`config.mk`:
```
export PLATFORM = asap7
export DESIGN_NAME = soc_interrupt_sequencer_flat
export DESIGN_NICKNAME = d
export VERILOG_FILES = /design/src/rtl/soc_interrupt_sequencer_if.sv /design/src/rtl/soc_interrupt_sequencer.sv /design/src/flat_wrapper.sv
export SDC_FILE = /design/constraint.sdc
export NUM_CORES = 1
export LEC_CHECK = 0
export ABC_AREA = 1
export BUFFER_PORTS_ARGS = -buffer_cell BUFx3_ASAP7_75t_R
export CAP_MARGIN = 20
export CORE_MARGIN = 0.5
export CORE_UTILIZATION = 52
export CORNER = TC
export CTS_CLUSTER_DIAMETER = 8
export DETAILED_ROUTE_END_ITERATION = 10
export PLACE_DENSITY = 0.82
export SETUP_SLACK_MARGIN = 20.0
export SYNTH_ARGS = -nofsm -noshare
export SYNTH_HDL_FRONTEND = slang
export SYNTH_SLANG_ARGS = --single-unit
```
`constraint.sdc`:
```
# times in ps, capacitances in fF
create_clock -name clk -period 370 [get_ports clk]
set_input_delay 74 -clock clk [delete_from_list [all_inputs] [get_ports clk]]
set_output_delay 74 -clock clk [all_outputs]
set_load 1 [all_outputs]
```
`src/rtl/soc_interrupt_sequencer_if.sv`:
```
// SoC_InterruptBus: priority-encoded request from the interrupt controller to the CPU.
interface SoC_InterruptBus;
    logic       irq;
    logic [4:0] irq_id;

    modport Handler    (input  irq, input  irq_id);
    modport Controller (output irq, output irq_id);
endinterface

```
`src/rtl/soc_interrupt_sequencer.sv`:
```
// soc_interrupt_sequencer: waits for an instruction boundary, performs trap entry
// (save PC, capture ID, redirect, clear pulse) and blocks re-entry until mret.
// Optional feature macro: SOC_INT_VECTORED_EN (vectored handler addresses; default is direct mode).
module soc_interrupt_sequencer (
    input  logic                clk,
    input  logic                res,
    SoC_InterruptBus.Handler    int_bus,
    input  logic                global_int_en,
    input  logic                instr_boundary,
    input  logic [31:0]         cur_pc,
    input  logic [31:0]         vector_base,
    input  logic                mret,
    output logic                take_int,
    output logic [31:0]         vector_pc,
    output logic [31:0]         int_clears,
    output logic                in_handler,
    output logic [4:0]          active_id,
    output logic [31:0]         return_pc,
    output logic                ret_valid
);

    localparam int unsigned ID_W = 5;
    localparam int unsigned PC_W = 32;

    typedef enum logic [2:0] {
        IDLE    = 3'd0,
        ARMED   = 3'd1,
        ENTER   = 3'd2,
        HANDLER = 3'd3,
        EXIT    = 3'd4
    } state_e;

    state_e            state_q, state_d;
    logic              take_int_q, take_int_d;
    logic              in_handler_q, in_handler_d;
    logic              ret_valid_q, ret_valid_d;
    logic [PC_W-1:0]   int_clears_q, int_clears_d;
    logic [ID_W-1:0]   active_id_q, active_id_d;
    logic [PC_W-1:0]   return_pc_q, return_pc_d;
    logic [PC_W-1:0]   vector_pc_q, vector_pc_d;

    logic              req_c;
    logic [PC_W-1:0]   base_aligned_c;
    logic [PC_W-1:0]   vector_target_c;

    // Request qualified by the core's global enable; low two base bits forced to zero.
    assign req_c          = int_bus.irq & global_int_en;
    assign base_aligned_c = vector_base & ~PC_W'(3);

    // Handler address for the ID currently on the bus.
`ifdef SOC_INT_VECTORED_EN
    assign vector_target_c = base_aligned_c + (PC_W'(int_bus.irq_id) << 2);
`else
    assign vector_target_c = base_aligned_c;
`endif

    // State and registered outputs; asynchronous reset clears everything.
    always_ff @(posedge clk or posedge res) begin
        if (res) begin
            state_q      <= IDLE;
            take_int_q   <= 1'b0;
            in_handler_q <= 1'b0;
            ret_valid_q  <= 1'b0;
            int_clears_q <= '0;
            active_id_q  <= '0;
            return_pc_q  <= '0;
            vector_pc_q  <= '0;
        end else begin
            state_q      <= state_d;
            take_int_q   <= take_int_d;
            in_handler_q <= in_handler_d;
            ret_valid_q  <= ret_valid_d;
            int_clears_q <= int_clears_d;
            active_id_q  <= active_id_d;
            return_pc_q  <= return_pc_d;
            vector_pc_q  <= vector_pc_d;
        end
    end

    // Next state, capture at the boundary, and outputs decoded from the next state.
    always_comb begin
        state_d      = state_q;
        active_id_d  = active_id_q;
        return_pc_d  = return_pc_q;
        vector_pc_d  = vector_pc_q;
        take_int_d   = 1'b0;
        in_handler_d = 1'b0;
        ret_valid_d  = 1'b0;
        int_clears_d = '0;

        case (state_q)
            IDLE: begin
                if (req_c) state_d = ARMED;
            end
            ARMED: begin
                if (!req_c) begin
                    state_d = IDLE;
                end else if (instr_boundary) begin
                    state_d     = ENTER;
                    active_id_d = int_bus.irq_id;
                    return_pc_d = cur_pc;
                    vector_pc_d = vector_target_c;
                end
            end
            ENTER:   state_d = HANDLER;
            HANDLER: begin
                if (mret) state_d = EXIT;
            end
            EXIT:    state_d = IDLE;
            default: state_d = IDLE;
        endcase

        take_int_d   = (state_d == ENTER);
        in_handler_d = (state_d == HANDLER);
        ret_valid_d  = (state_d == EXIT);
        if (take_int_d) int_clears_d = PC_W'(1) << active_id_d;
    end

    assign take_int   = take_int_q;
    assign in_handler = in_handler_q;
    assign ret_valid  = ret_valid_q;
    assign int_clears = int_clears_q;
    assign active_id  = active_id_q;
    assign return_pc  = return_pc_q;
    assign vector_pc  = vector_pc_q;

endmodule

```
`src/flat_wrapper.sv`:
```
// flat-port wrapper written by rule: the top's interface ports become plain ports
module soc_interrupt_sequencer_flat 
  (clk, res, global_int_en, instr_boundary, cur_pc, vector_base, mret, take_int, vector_pc, int_clears, in_handler, active_id, return_pc, ret_valid, int_bus_irq, int_bus_irq_id);
  SoC_InterruptBus int_bus_i ();
  input  logic clk;
  input  logic res;
  input  logic global_int_en;
  input  logic instr_boundary;
  input  logic [31:0] cur_pc;
  input  logic [31:0] vector_base;
  input  logic mret;
  output logic take_int;
  output logic [31:0] vector_pc;
  output logic [31:0] int_clears;
  output logic in_handler;
  output logic [4:0] active_id;
  output logic [31:0] return_pc;
  output logic ret_valid;
  input wire logic [$bits(int_bus_i.irq)-1:0] int_bus_irq;
  input wire logic [$bits(int_bus_i.irq_id)-1:0] int_bus_irq_id;
  assign int_bus_i.irq = int_bus_irq;
  assign int_bus_i.irq_id = int_bus_irq_id;
  soc_interrupt_sequencer u_core (.clk(clk), .res(res), .int_bus(int_bus_i), .global_int_en(global_int_en), .instr_boundary(instr_boundary), .cur_pc(cur_pc), .vector_base(vector_base), .mret(mret), .take_int(take_int), .vector_pc(vector_pc), .int_clears(int_clears), .in_handler(in_handler), .active_id(active_id), .return_pc(return_pc), .ret_valid(ret_valid));
endmodule
```
# Word level (Yosys, flattened, before mapping)
# Index checks and enable logic that the tools add are counted.
totals:
  register_bits: 105
  inputBits: 75
  output_inout_bits: 104
classes:
  eq_ne: 6
  shifts: 1
  muxes: 9
  bitwise: 1
  reduce_logical: 2
ops:
  columns: ["operator", "n"]
  rows:
  - ["$mux W32", 1]
  - ["$shl A1 B5 Y32 const A", 1]
  - ["$mux W5", 3]
  - ["$eq A3 B2 Y1 const B", 4]
  - ["$mux W3", 4]
  - ["$pmux W3 S4", 1]
  - ["$eq A3 B1 Y1 const B", 1]
  - ["$eq A3 B3 Y1 const B", 1]
  - ["$logic_not A3 Y1", 1]
  - ["$reduce_and A3 Y1", 1]
  - ["$and A1 B1 Y1", 1]

# Logic depth before layout (Yosys ltp)
# Gate-level depths: netlist of the first run.
depth:
  word_depth: 5
  ltp_mapped: 9

# Worst setup path after synthesis of the first run
# No wires, ideal clock.
synth_path:
  path_type: "register to register"
  start: "reg, netlist name u_core.ret_valid"
  end: "reg u_core.int_clears_q[16], in the netlist u_core.int_clears[16]"
  setup_ps: 28.2
  arrival_ps: 257.8
  t_required_ps: 341.8
  slack_ps: 84.0
  path_stages_with_launch: 9
  n_path_buf: 2
  period_less_slack_ps: 286.0
  path_cell_list: "DFFASRHQNx1 > NAND2x2 > NOR2x2 > NAND2x2 > OA21x2 > BUFx6f > INVx4 > BUFx12f > NOR3x1"
synth_rtl:
  columns: ["element", "line", "text"]
  rows:
  - ["to (signal assigned)", "soc_interrupt_sequencer.sv:73", "int_clears_q <= int_clears_d;"]
  - ["to (decl)", "soc_interrupt_sequencer.sv:37", "logic [PC_W-1:0] int_clears_q, int_clears_d;"]

# Worst setup path after layout of the first run
layout_path:
  start: "reg u_core.state_q[0]"
  end: "reg u_core.int_clears_q[16], in the netlist u_core.int_clears[16]"
layout_via:
  elab_chain_cells: 5
layout_lines:
  columns: ["element", "line", "text"]
  rows:
  - ["from (decl)", "soc_interrupt_sequencer.sv:33", "state_e state_q, state_d;"]
  - ["from (signal assigned)", "soc_interrupt_sequencer.sv:69", "state_q <= state_d;"]
  - ["$mux W3", "soc_interrupt_sequencer.sv:98", "end else if (instr_boundary) begin"]
  - ["$mux W3", "soc_interrupt_sequencer.sv:96", "if (!req_c) begin"]
  - ["$pmux W3 S4", "soc_interrupt_sequencer.sv:91", "case (state_q)"]
  - ["$eq A3 B2 Y1", "soc_interrupt_sequencer.sv:113", "take_int_d = (state_d == ENTER);"]
  - ["$mux W32 (*)", "soc_interrupt_sequencer.sv:116", "if (take_int_d) int_clears_d = PC_W'(1) << active_id_d;"]
  - ["named net u_core.int_clears_d[16]", "soc_interrupt_sequencer.sv:37", null]
# The timed path passes the listed nets; every way through them passes the cells marked *.
# A chain may end at the register's enable or synchronous reset.

==> impl_metrics.xml, run 1 <==
<?xml version="1.0" encoding="UTF-8"?>
<metrics>
  <group name="outcome">
    <metric name="run_status" unit="">completed</metric>
  </group>
  <group name="clock_network">
    <metric name="cts_repair_resize_count" unit="">0</metric>
    <metric name="cts_setup_buffers" unit="">0</metric>
    <metric name="cts-htree-levels" unit="">3</metric>
    <metric name="tritoncts_clock_tree" unit="">done</metric>
    <metric name="clock_latency" unit="ps">65</metric>
    <metric name="cts-hold-fix-buffers" unit="">0</metric>
    <metric name="worst_case_clock_buffer_depth" unit="">2</metric>
    <metric name="clock_sink_total" unit="">104</metric>
    <metric name="clkSlewWorstSetupHoldPaths" unit="ps">29</metric>
    <metric name="cts-buffers-inserted" unit="">9</metric>
    <metric name="cts_root_buffer" unit="">BUFx4_ASAP7_75t_R</metric>
  </group>
  <group name="cells_and_area">
    <metric name="layout.area.seq" unit="sq um">39.4</metric>
    <metric name="synthToLayoutAreaGrowth" unit="%">32.3</metric>
    <metric name="multiInputGateArea" unit="sq um">21.1</metric>
    <metric name="final_design_area_no_fill" unit="sq um">90.3</metric>
    <metric name="layout-drive-gt1-share" unit="%">29.0</metric>
    <metric name="nets" unit="">788</metric>
    <metric name="count_of_fill_cells_added_during_filler_insertion" unit="">657</metric>
    <metric name="antenna_diode_count" unit="">0</metric>
  </group>
  <group name="logic_synthesis">
    <metric name="post_synthesis_instance_area" unit="sq um">68.2</metric>
    <metric name="synth_largest_type_area_fraction" unit="%">57.8</metric>
    <metric name="post_synth_top_cells" unit="">112 x INVx1_ASAP7_75t_R, 104 x DFFASRHQNx1_ASAP7_75t_R, 65 x AO21x1_ASAP7_75t_R, 62 x AND3x1_ASAP7_75t_R, 32 x NOR3x1_ASAP7_75t_R</metric>
    <metric name="number_of_instances_in_the_synthesized_netlist" unit="">446</metric>
    <metric name="postSynth.asyncResetShare" unit="%">100</metric>
    <metric name="postSynthAreaPerCell" unit="sq um">0.153</metric>
    <metric name="synth.distinct_cells" unit="">24</metric>
    <metric name="synth_most_common_cell" unit="">INVx1_ASAP7_75t_R</metric>
    <metric name="area_contributors_post_synth" unit="">DFFASRHQNx1_ASAP7_75t_R 58%, AO21x1_ASAP7_75t_R 8.3%, AND3x1_ASAP7_75t_R 8.0%</metric>
    <metric name="post-synth-top-area-cell" unit="">DFFASRHQNx1_ASAP7_75t_R</metric>
    <metric name="synth-seq-cells" unit="">104</metric>
    <metric name="dominantRegCellSynth" unit="">DFFASRHQNx1_ASAP7_75t_R</metric>
    <metric name="synth_warnings" unit="">1</metric>
    <metric name="synth.yosys.seq_area_share" unit="%">57.8</metric>
  </group>
  <group name="critical_path">
    <metric name="timing.critical_path.slowest_cell_delay" unit="ps">65</metric>
    <metric name="endpoint_kind" unit="">flip-flop</metric>
    <metric name="standard_cell_with_the_maximum_stage_delay_on_the_critical_path" unit="">DFFASRHQNx1_ASAP7_75t_R</metric>
    <metric name="cell_depth_of_the_worst_flop_to_flop_path" unit="">7</metric>
    <metric name="worst_path_dominant_cell_family" unit="">simple AND/OR/NAND/NOR gates</metric>
    <metric name="data_required_critical_path" unit="ps">427</metric>
    <metric name="cp_cell_sequence" unit="">INVx1 -&gt; AND2x4 -&gt; NAND2x2 -&gt; BUFx3 -&gt; NOR2x1 -&gt; INVx2 -&gt; NOR3x1</metric>
    <metric name="path_depth" unit="">7</metric>
    <metric name="critPathBufInv" unit="">3</metric>
    <metric name="critical_path_class" unit="">reg2reg</metric>
    <metric name="critPathMaxFanout" unit="">21</metric>
    <metric name="critical_path_arrival" unit="ps">370</metric>
    <metric name="type_of_origin_of_the_critical_path" unit="">flip-flop</metric>
  </group>
  <group name="sta">
    <metric name="final-max-slew-violation-count" unit="">0</metric>
    <metric name="setup_total_negative_slack" unit="ps">0</metric>
    <metric name="fmax" unit="MHz">3190</metric>
    <metric name="finalCritPeriodShare" unit="%">84.6</metric>
    <metric name="timing_worst_slew_pin_value" unit="ps">169</metric>
    <metric name="max_slew_margin" unit="%">47.0</metric>
    <metric name="rsz0062_at_grt" unit="">no</metric>
    <metric name="final.setup_skew" unit="ps">5.08</metric>
    <metric name="final.min_clock_period" unit="ps">313</metric>
    <metric name="final-hold-violation-count" unit="">0</metric>
    <metric name="final_setup_fails" unit="">0</metric>
  </group>
  <group name="place">
    <metric name="detailed_place.area" unit="sq um">88.7</metric>
    <metric name="dpl.hpwl" unit="um">986</metric>
    <metric name="routability_congestion_estimate" unit="">0.536</metric>
    <metric name="io_buffer_count" unit="">174</metric>
  </group>
  <group name="detailed_routing">
    <metric name="drt.antenna.violating_nets" unit="">0</metric>
    <metric name="1st_iter_drt_viols" unit="">68</metric>
    <metric name="drt-wirelength-per-cell" unit="um">1.64</metric>
    <metric name="vias_per_cell" unit="">6.13</metric>
    <metric name="number_of_remaining_drc_errors" unit="">0</metric>
    <metric name="first_pass_iters" unit="">4</metric>
    <metric name="via_count" unit="">4915</metric>
    <metric name="wl" unit="mm">1.31</metric>
  </group>
  <group name="floorplan">
    <metric name="chipWidth" unit="um">12.5</metric>
    <metric name="rows" unit="">42</metric>
    <metric name="boundaryPins" unit="">179</metric>
    <metric name="initial_core_util" unit="%">52.8</metric>
    <metric name="design.die.area" unit="sq um">155</metric>
    <metric name="design.core.area" unit="sq um">129</metric>
    <metric name="die-height" unit="um">12.5</metric>
  </group>
  <group name="power">
    <metric name="power.total" unit="mW">1.16</metric>
    <metric name="leakagePower" unit="nW">61.2</metric>
    <metric name="vdd.ir_drop.worst" unit="mV">3.74</metric>
    <metric name="pwr_density_cell" unit="mW/mm^2">12900</metric>
  </group>
  <group name="global_route">
    <metric name="number_of_global_route_vias_before_repair" unit="">4648</metric>
    <metric name="global_route_wire_length_before_repair" unit="mm">2.11</metric>
    <metric name="track_usage" unit="%">10.7</metric>
    <metric name="largest_net_degree_at_the_start_of_global_routing" unit="">69</metric>
    <metric name="globalRoute.totalOverflow" unit="">0</metric>
  </group>
  <group name="hold_path">
    <metric name="worst_hold_path.num_cells" unit="">2</metric>
    <metric name="min-delay-path-class" unit="">in2reg</metric>
  </group>
  <group name="run">
    <metric name="maxCapViolCount" unit="">0</metric>
  </group>
</metrics>
## per-stage QoR
step                worst slack (ps)  hold WS (ps)  std cells  util, %
floorplan                       84.0          71.1        550        -
global placement                58.0          70.1        786     68.6
detailed placement              54.1          70.0        786     68.6
CTS                             51.7          18.4        802     69.9
global route                    45.9          14.9        802     69.9
finish                          57.0          20.5        802     69.9
## final timing paths
check / to / slack, ps / start
max in group asynchronous: u_core.vector_pc[15] / 222 / res
min in group asynchronous: u_core.vector_pc[19] / 26 / res
setup / recovery: u_core.int_clears[16] / 57 / u_core.state_q[0]
hold / removal: u_core.ret_valid / 20 / mret
setup reg to reg: u_core.int_clears[16] / 57 / u_core.state_q[0]
hold reg to reg: u_core.return_pc[21] / 69 / u_core.return_pc[21]
## registers in the layout, summed over array words and instances, names as in the netlist
signal / flops
u_core.active_id: 5
u_core.in_handler: 1
u_core.int_clears: 32
u_core.ret_valid: 1
u_core.return_pc: 32
u_core.state_q: 2
u_core.take_int: 1
u_core.vector_pc: 30
## report_power, final
part / switching (mW) / internal (mW) / total, mW
clock network: 0.105 / 0.0658 / 0.171
registers: 0.0352 / 0.423 / 0.458
logic: 0.289 / 0.247 / 0.536
total: 0.430 / 0.735 / 1.16
## routing by layer
| metal | vias up | track usage, % | wire length, um |
|---|---|---|---|
| M1 | 1809 | - | - |
| M2 | 2609 | 23.6 | 428 |
| M3 | 387 | 21.9 | 657 |
| M4 | 110 | 3.21 | 155 |
| M5 | 0 | 3.92 | 71 |
| M6 | 0 | 0 | 0 |
| M7 | - | 0 | 0 |
## cell usage in the layout (no fill, tap or decap)
| master | n |
|---|---|
| INVx2_ASAP7_75t_R | 2 |
| NOR2x1_ASAP7_75t_R | 1 |
| NOR2x2_ASAP7_75t_R | 1 |
| INVx1_ASAP7_75t_R | 111 |
| INVx4_ASAP7_75t_R | 2 |
| OAI21x1_ASAP7_75t_R | 8 |
| BUFx2_ASAP7_75t_R | 2 |
| OA211x2_ASAP7_75t_R | 1 |
| TIEHIx1_ASAP7_75t_R | 104 |
| NOR3x1_ASAP7_75t_R | 32 |
| AND2x4_ASAP7_75t_R | 1 |
| BUFx3_ASAP7_75t_R | 179 |
| NAND2x1_ASAP7_75t_R | 6 |
| INVx3_ASAP7_75t_R | 3 |
| AO21x1_ASAP7_75t_R | 65 |
| AND3x1_ASAP7_75t_R | 62 |
| NAND2x2_ASAP7_75t_R | 3 |
| TIELOx1_ASAP7_75t_R | 2 |
| BUFx6f_ASAP7_75t_R | 2 |
| BUFx4_ASAP7_75t_R | 9 |
| INVx5_ASAP7_75t_R | 1 |
| DFFASRHQNx1_ASAP7_75t_R | 104 |
| AND4x1_ASAP7_75t_R | 1 |
| BUFx10_ASAP7_75t_R | 1 |
| OA21x2_ASAP7_75t_R | 1 |
| NAND3x1_ASAP7_75t_R | 14 |
## logic make-up after synthesis
kind of cell	after synthesis	share of synthesized area, %
flip-flops	104	57.8
AO/OA/AOI/OAI	75	10.0
AND/OR/NAND/NOR	121	20.9
other	2	0.128
buffers and inverters	144	11.2
## layout make-up
class                           count  share of cell area [%]
Multi-Input combinational cell    196                    23.4
Sequential cell                   104                    43.7
Tie cell                          106                    5.14
Timing Repair Buffer              181                    17.7
Inverter                          115                    5.68
Tap cell                           84                    2.71
Clock buffer                       12                    1.41
Clock inverter                      4                   0.371
(Power assumes the default switching activity.)
==> run 2: changes to the inputs <==
==> constraint.sdc (replaced) <==
# times in ps, capacitances in fF
create_clock -name clk -period 325 [get_ports clk]
set_input_delay 65 -clock clk [delete_from_list [all_inputs] [get_ports clk]]
set_output_delay 65 -clock clk [all_outputs]
set_load 1 [all_outputs]
==> impl_metrics.xml, run 2 (synthesis results as in run 1) <==
<?xml version="1.0" encoding="UTF-8"?>
<metrics>
  <group name="clock_network">
    <metric name="cts_root_buffer" unit="">BUFx4_ASAP7_75t_R</metric>
    <metric name="cts_setup_buffers" unit="">0</metric>
    <metric name="cts_repair_resize_count" unit="">0</metric>
    <metric name="cts-hold-fix-buffers" unit="">0</metric>
    <metric name="clkSlewWorstSetupHoldPaths" unit="ps">32</metric>
    <metric name="cts-buffers-inserted" unit="">9</metric>
    <metric name="cts-htree-levels" unit="">3</metric>
    <metric name="clock_latency" unit="ps">67</metric>
    <metric name="clock_sink_total" unit="">104</metric>
    <metric name="worst_case_clock_buffer_depth" unit="">2</metric>
    <metric name="tritoncts_clock_tree" unit="">done</metric>
  </group>
  <group name="detailed_routing">
    <metric name="drt.antenna.violating_nets" unit="">0</metric>
    <metric name="vias_per_cell" unit="">6.08</metric>
    <metric name="m4RoutedLength" unit="um">145</metric>
    <metric name="wl" unit="mm">1.35</metric>
    <metric name="via_count" unit="">4891</metric>
    <metric name="number_of_remaining_drc_errors" unit="">0</metric>
    <metric name="first_pass_iters" unit="">3</metric>
    <metric name="routed-wl-m3" unit="um">686</metric>
    <metric name="m2_wl" unit="um">442</metric>
    <metric name="drt-wirelength-per-cell" unit="um">1.68</metric>
    <metric name="1st_iter_drt_viols" unit="">110</metric>
  </group>
  <group name="run">
    <metric name="maxCapViolCount" unit="">0</metric>
  </group>
  <group name="sta">
    <metric name="fmax" unit="MHz">3410</metric>
    <metric name="rsz0062_at_grt" unit="">no</metric>
    <metric name="final-hold-violation-count" unit="">0</metric>
    <metric name="finalCritPeriodShare" unit="%">90.1</metric>
    <metric name="setup_total_negative_slack" unit="ps">0</metric>
    <metric name="final-max-slew-violation-count" unit="">0</metric>
    <metric name="final_setup_fails" unit="">0</metric>
    <metric name="whs" unit="ps">7.57</metric>
    <metric name="final.setup_skew" unit="ps">5.66</metric>
    <metric name="max_slew_margin" unit="%">46.2</metric>
    <metric name="final.min_clock_period" unit="ps">293</metric>
    <metric name="timing_worst_slew_pin_value" unit="ps">172</metric>
  </group>
  <group name="global_route">
    <metric name="globalRoute.totalOverflow" unit="">0</metric>
    <metric name="number_of_global_route_vias_before_repair" unit="">4686</metric>
    <metric name="largest_net_degree_at_the_start_of_global_routing" unit="">74</metric>
    <metric name="global_route_wire_length_before_repair" unit="mm">2.16</metric>
    <metric name="track_usage" unit="%">11.0</metric>
  </group>
  <group name="place">
    <metric name="routability_congestion_estimate" unit="">0.536</metric>
    <metric name="dpl.hpwl" unit="um">997</metric>
    <metric name="io_buffer_count" unit="">174</metric>
  </group>
  <group name="power">
    <metric name="leakagePower" unit="nW">62.6</metric>
    <metric name="pwr_density_cell" unit="mW/mm^2">14800</metric>
    <metric name="vdd.ir_drop.worst" unit="mV">4.22</metric>
  </group>
  <group name="hold_path">
    <metric name="min-delay-path-class" unit="">in2async</metric>
  </group>
  <group name="critical_path">
    <metric name="endpoint_kind" unit="">flip-flop</metric>
    <metric name="critPathMaxFanout" unit="">9</metric>
    <metric name="type_of_origin_of_the_critical_path" unit="">flip-flop</metric>
    <metric name="critical_path_arrival" unit="ps">350</metric>
    <metric name="rrSetupSlack" unit="ps">32</metric>
    <metric name="data_required_critical_path" unit="ps">382</metric>
    <metric name="r2r-start" unit="">u_core.ret_valid</metric>
    <metric name="critical_path_class" unit="">reg2reg</metric>
    <metric name="rr_endpoint" unit="">u_core.int_clears[1]</metric>
    <metric name="cell_depth_of_the_worst_flop_to_flop_path" unit="">7</metric>
  </group>
  <group name="cells_and_area">
    <metric name="layout_common_cells" unit="">180 x BUFx3_ASAP7_75t_R, 111 x INVx1_ASAP7_75t_R, 104 x DFFASRHQNx1_ASAP7_75t_R, 104 x TIEHIx1_ASAP7_75t_R, 65 x AO21x1_ASAP7_75t_R</metric>
    <metric name="antenna_diode_count" unit="">0</metric>
    <metric name="final_common_cell" unit="">BUFx3_ASAP7_75t_R</metric>
    <metric name="layout-drive-gt1-share" unit="%">29.3</metric>
    <metric name="nets" unit="">791</metric>
    <metric name="layout.core_utilization" unit="%">70.3</metric>
    <metric name="synthToLayoutAreaGrowth" unit="%">33.2</metric>
  </group>
  <group name="floorplan">
    <metric name="design.die.area" unit="sq um">155</metric>
    <metric name="die-height" unit="um">12.5</metric>
    <metric name="design.core.area" unit="sq um">129</metric>
    <metric name="boundaryPins" unit="">179</metric>
    <metric name="initial_core_util" unit="%">52.8</metric>
    <metric name="chipWidth" unit="um">12.5</metric>
    <metric name="rows" unit="">42</metric>
  </group>
  <group name="outcome">
    <metric name="run_status" unit="">completed</metric>
  </group>
</metrics>
-- run 2: cell types whose count changed in the layout (fill, tap and decap cells not counted) --
cell / delta
BUFx10_ASAP7_75t_R: +2
BUFx2_ASAP7_75t_R: -2
BUFx3_ASAP7_75t_R: +1
BUFx6f_ASAP7_75t_R: +1
INVx3_ASAP7_75t_R: -2
INVx4_ASAP7_75t_R: +3
-- run 2: where the power goes --
group,internal [mW],switching [mW]
Combinational,0.285,0.331
Sequential,0.481,0.0404
Clock,0.0839,0.128
-- run 2: worst max-delay path by stage --
| stage | slack, ps | start | to | cells past startpoint |
|---|---|---|---|---|
| after global routing | 22 | u_core.ret_valid | u_core.int_clears[1] | 7 |
| after floorplan | 39 | u_core.ret_valid | u_core.int_clears[16] | 8 |
| after global placement | 40 | u_core.ret_valid | u_core.int_clears[7] | 7 |
| final | 32 | u_core.ret_valid | u_core.int_clears[1] | 7 |
| after detailed placement | 33 | u_core.ret_valid | u_core.int_clears[29] | 7 |
| after CTS | 27 | u_core.ret_valid | u_core.int_clears[1] | 7 |
-- run 2: layout make-up --
| type | count | area [sq um] |
|---|---|---|
| fillers | 648 | 38.3 |
| tie cells | 106 | 4.64 |
| repair buffers | 184 | 16.4 |
| clock buffers | 11 | 1.33 |
| flip-flops and latches | 104 | 39.4 |
| well taps | 84 | 2.45 |
| inverters | 115 | 5.13 |
| multi-input cells | 196 | 21.1 |
| clock inverters | 5 | 0.452 |
-- run 2: critical path, stage by stage, from the launching register on --
cell and delay, ps:
DFFASRHQNx1_ASAP7_75t_R 82, NAND2x2_ASAP7_75t_R 25, NOR2x2_ASAP7_75t_R 23, BUFx3_ASAP7_75t_R 35
NAND3x1_ASAP7_75t_R 18, NAND2x1_ASAP7_75t_R 27, NAND3x1_ASAP7_75t_R 49, NOR3x1_ASAP7_75t_R 21
-- run 2: per-layer routing --
| layer | share of wire [%] | vias to the layer above | global-route usage [%] |
|---|---|---|---|
| M3 | 51 | 384 | 22.7 |
| M6 | 0 | 0 | 0 |
| M1 | - | 1815 | - |
| M5 | 5.5 | 0 | 3.95 |
| M4 | 11 | 114 | 3.48 |
| M7 | 0 | - | 0 |
| M2 | 33 | 2578 | 24.0 |
-- run 2: metrics by stage --
stage / instances / setup WS (ps) / power, mW / area, sq um
2_1_floorplan: 550 / 39.0 / 0.917 / 72.8
3_3_place_gp: 787 / 40.4 / 1.14 / 88.9
3_5_place_dp: 787 / 33.0 / 1.15 / 88.9
4_1_cts: 803 / 26.5 / 1.35 / 90.7
5_1_grt: 805 / 21.7 / 1.40 / 90.9
6_report: 805 / 32.1 / 1.35 / 90.9
==> run 3: changes to the inputs <==
--- a/config.mk
+++ b/config.mk
@@ -11,6 +11,7 @@
 export CORE_MARGIN = 0.5
 export CORE_UTILIZATION = 52
 export CORNER = TC
+export CTS_BUF_LIST = BUFx16f_ASAP7_75t_R
 export CTS_CLUSTER_DIAMETER = 8
 export DETAILED_ROUTE_END_ITERATION = 10
 export PLACE_DENSITY = 0.82
@@ -18,3 +19,4 @@
 export SYNTH_ARGS = -nofsm -noshare
 export SYNTH_HDL_FRONTEND = slang
 export SYNTH_SLANG_ARGS = --single-unit
+export TNS_END_PERCENT = 10
==> impl_metrics.xml, run 3 (synthesis results as in run 1) <==
<?xml version="1.0" encoding="UTF-8"?>
<metrics>
  <group name="hold_path">
    <metric name="min-delay-path-class" unit="">in2async</metric>
  </group>
  <group name="power">
    <metric name="power.total" unit="mW">1.49</metric>
    <metric name="pwr_density_cell" unit="mW/mm^2">16100</metric>
    <metric name="switch_pwr" unit="mW">0.520</metric>
    <metric name="p_int" unit="mW">0.970</metric>
    <metric name="leakagePower" unit="nW">65.2</metric>
    <metric name="vdd.ir_drop.worst" unit="mV">6.56</metric>
    <metric name="netSwitchingFraction" unit="%">34.9</metric>
    <metric name="combinationalPowerShare" unit="%">41.3</metric>
    <metric name="clock_power_share" unit="%">23.4</metric>
    <metric name="share_seq_of_total_power" unit="%">35.3</metric>
  </group>
  <group name="outcome">
    <metric name="run_status" unit="">completed</metric>
  </group>
  <group name="global_route">
    <metric name="globalRoute.busiestLayer" unit="">M2</metric>
    <metric name="grt_use_m2" unit="%">24.0</metric>
    <metric name="globalRoute.totalOverflow" unit="">0</metric>
    <metric name="global_route_wire_length_before_repair" unit="mm">2.16</metric>
    <metric name="m4_usage" unit="%">3.06</metric>
    <metric name="largest_net_degree_at_the_start_of_global_routing" unit="">74</metric>
    <metric name="track_usage" unit="%">11.0</metric>
    <metric name="number_of_global_route_vias_before_repair" unit="">4721</metric>
    <metric name="global_route.usage.m3" unit="%">23.0</metric>
  </group>
  <group name="detailed_routing">
    <metric name="via_count" unit="">4891</metric>
    <metric name="first_pass_iters" unit="">4</metric>
    <metric name="drt.antenna.violating_nets" unit="">0</metric>
    <metric name="wl" unit="mm">1.36</metric>
    <metric name="drt-wirelength-per-cell" unit="um">1.69</metric>
    <metric name="1st_iter_drt_viols" unit="">84</metric>
    <metric name="number_of_remaining_drc_errors" unit="">0</metric>
    <metric name="vias_per_cell" unit="">6.09</metric>
  </group>
  <group name="clock_network">
    <metric name="cts_root_buffer" unit="">BUFx16f_ASAP7_75t_R</metric>
    <metric name="clkSlewWorstSetupHoldPaths" unit="ps">17</metric>
    <metric name="cts_setup_buffers" unit="">0</metric>
    <metric name="cts-htree-levels" unit="">3</metric>
    <metric name="cts-buffers-inserted" unit="">9</metric>
    <metric name="clock_sink_total" unit="">104</metric>
    <metric name="cts-hold-fix-buffers" unit="">0</metric>
    <metric name="clock_latency" unit="ps">49</metric>
    <metric name="tritoncts_clock_tree" unit="">done</metric>
    <metric name="worst_case_clock_buffer_depth" unit="">2</metric>
  </group>
  <group name="place">
    <metric name="io_buffer_count" unit="">174</metric>
    <metric name="routability_congestion_estimate" unit="">0.536</metric>
    <metric name="dpl.hpwl" unit="um">997</metric>
  </group>
  <group name="sta">
    <metric name="final.min_clock_period" unit="ps">298</metric>
    <metric name="timing_worst_slew_pin_value" unit="ps">153</metric>
    <metric name="finalCritPeriodShare" unit="%">91.6</metric>
    <metric name="fmax" unit="MHz">3360</metric>
    <metric name="max_slew_margin" unit="%">52.2</metric>
    <metric name="final.setup_skew" unit="ps">5.75</metric>
    <metric name="final_setup_fails" unit="">0</metric>
    <metric name="final-max-slew-violation-count" unit="">0</metric>
    <metric name="final-hold-violation-count" unit="">0</metric>
    <metric name="rsz0062_at_grt" unit="">yes</metric>
    <metric name="setup_total_negative_slack" unit="ps">0</metric>
  </group>
  <group name="floorplan">
    <metric name="initial_core_util" unit="%">52.8</metric>
    <metric name="die-height" unit="um">12.5</metric>
    <metric name="boundaryPins" unit="">179</metric>
    <metric name="design.core.area" unit="sq um">129</metric>
    <metric name="chipWidth" unit="um">12.5</metric>
    <metric name="rows" unit="">42</metric>
    <metric name="design.die.area" unit="sq um">155</metric>
  </group>
  <group name="critical_path">
    <metric name="data_required_critical_path" unit="ps">363</metric>
    <metric name="critical_path_arrival" unit="ps">336</metric>
    <metric name="critical_path_class" unit="">reg2reg</metric>
    <metric name="critPathMaxFanout" unit="">9</metric>
    <metric name="crit_path_start" unit="">u_core.ret_valid</metric>
    <metric name="type_of_origin_of_the_critical_path" unit="">flip-flop</metric>
    <metric name="endpoint_kind" unit="">flip-flop</metric>
    <metric name="r2r-start" unit="">u_core.ret_valid</metric>
  </group>
  <group name="cells_and_area">
    <metric name="count_of_fill_cells_added_during_filler_insertion" unit="">643</metric>
    <metric name="layout_common_cells" unit="">178 x BUFx3_ASAP7_75t_R, 111 x INVx1_ASAP7_75t_R, 104 x DFFASRHQNx1_ASAP7_75t_R, 104 x TIEHIx1_ASAP7_75t_R, 65 x AO21x1_ASAP7_75t_R</metric>
    <metric name="antenna_diode_count" unit="">0</metric>
    <metric name="nets" unit="">789</metric>
    <metric name="final_common_cell" unit="">BUFx3_ASAP7_75t_R</metric>
    <metric name="synthToLayoutAreaGrowth" unit="%">35.4</metric>
    <metric name="layout-drive-gt1-share" unit="%">29.1</metric>
    <metric name="layout.core_utilization" unit="%">71.5</metric>
  </group>
  <group name="run">
    <metric name="maxCapViolCount" unit="">0</metric>
  </group>
</metrics>
==> run 3: changes by cell type in the layout (fill, tap and decap cells not counted), sizes merged <==
cell,change
INV,+2
BUF,-4
==> run 3: layout make-up <==
class	instances	area [sq um]	share of cell area (%)
repair buffers	182	16.2	17.5
clock inverters	7	0.569	0.615
multi-input cells	196	21.1	22.8
well taps	84	2.45	2.65
clock buffers	9	2.89	3.12
flip-flops and latches	104	39.4	42.7
inverters	115	5.13	5.55
tie cells	106	4.64	5.02
==> run 3: worst max-delay path: stages, from the launching register on <==
cell	delay, ps
DFFASRHQNx1_ASAP7_75t_R	81
NAND2x2_ASAP7_75t_R	27
NOR2x2_ASAP7_75t_R	24
BUFx3_ASAP7_75t_R	35
NAND3x1_ASAP7_75t_R	18
NAND2x1_ASAP7_75t_R	27
NAND3x1_ASAP7_75t_R	49
NOR3x1_ASAP7_75t_R	21
==> run 3: routing by layer <==
| metal | vias up | routed length (um) |
|---|---|---|
| M2 | 2586 | 443 |
| M3 | 385 | 692 |
| M6 | 0 | 0 |
| M4 | 109 | 145 |
| M1 | 1811 | - |
| M7 | - | 0 |
| M5 | 0 | 74 |
==> run 3: metrics by stage <==
step | cell area [sq um] | hold WS [ps] | cells | setup slack, ps
after CTS | 92.4 | 34.0 | 803 | 29.8
final | 92.4 | 28.9 | 803 | 27.3
after global routing | 92.4 | 30.9 | 803 | 15.8
after global placement | 88.9 | 70.1 | 787 | 40.4
after detailed placement | 88.9 | 70.2 | 787 | 33.0
after floorplan | 72.8 | 68.8 | 550 | 39.0
==> run 3: power groups by stage <==
stage          Clock (mW)  Sequential, mW  Combinational, mW
6_report            0.348           0.526              0.616
5_1_grt             0.361           0.532              0.645
4_1_cts             0.350           0.527              0.617
3_5_place_dp            0           0.533              0.613
3_3_place_gp            0           0.531              0.606
2_1_floorplan           0           0.528              0.389
==> run 3: timing repair <==
item | CTS | global route
hold endpoints to repair | 0 | 0
setup endpoints to repair | 0 | 23
gates resized for setup | 0 | 0
==> run 3: path summary, 6_finish.rpt <==
kind | to | slack (ps) | cells past startpoint
worst max register to register | u_core.int_clears[1] | 27 | 7
max in group asynchronous | u_core.vector_pc[5] | 184 | 3
worst min register to register | u_core.return_pc[29] | 70 | 2
min in group clk | u_core.ret_valid | 35 | 2
worst min-delay path | u_core.vector_pc[18] | 29 | 2
worst max-delay path | u_core.int_clears[1] | 27 | 7
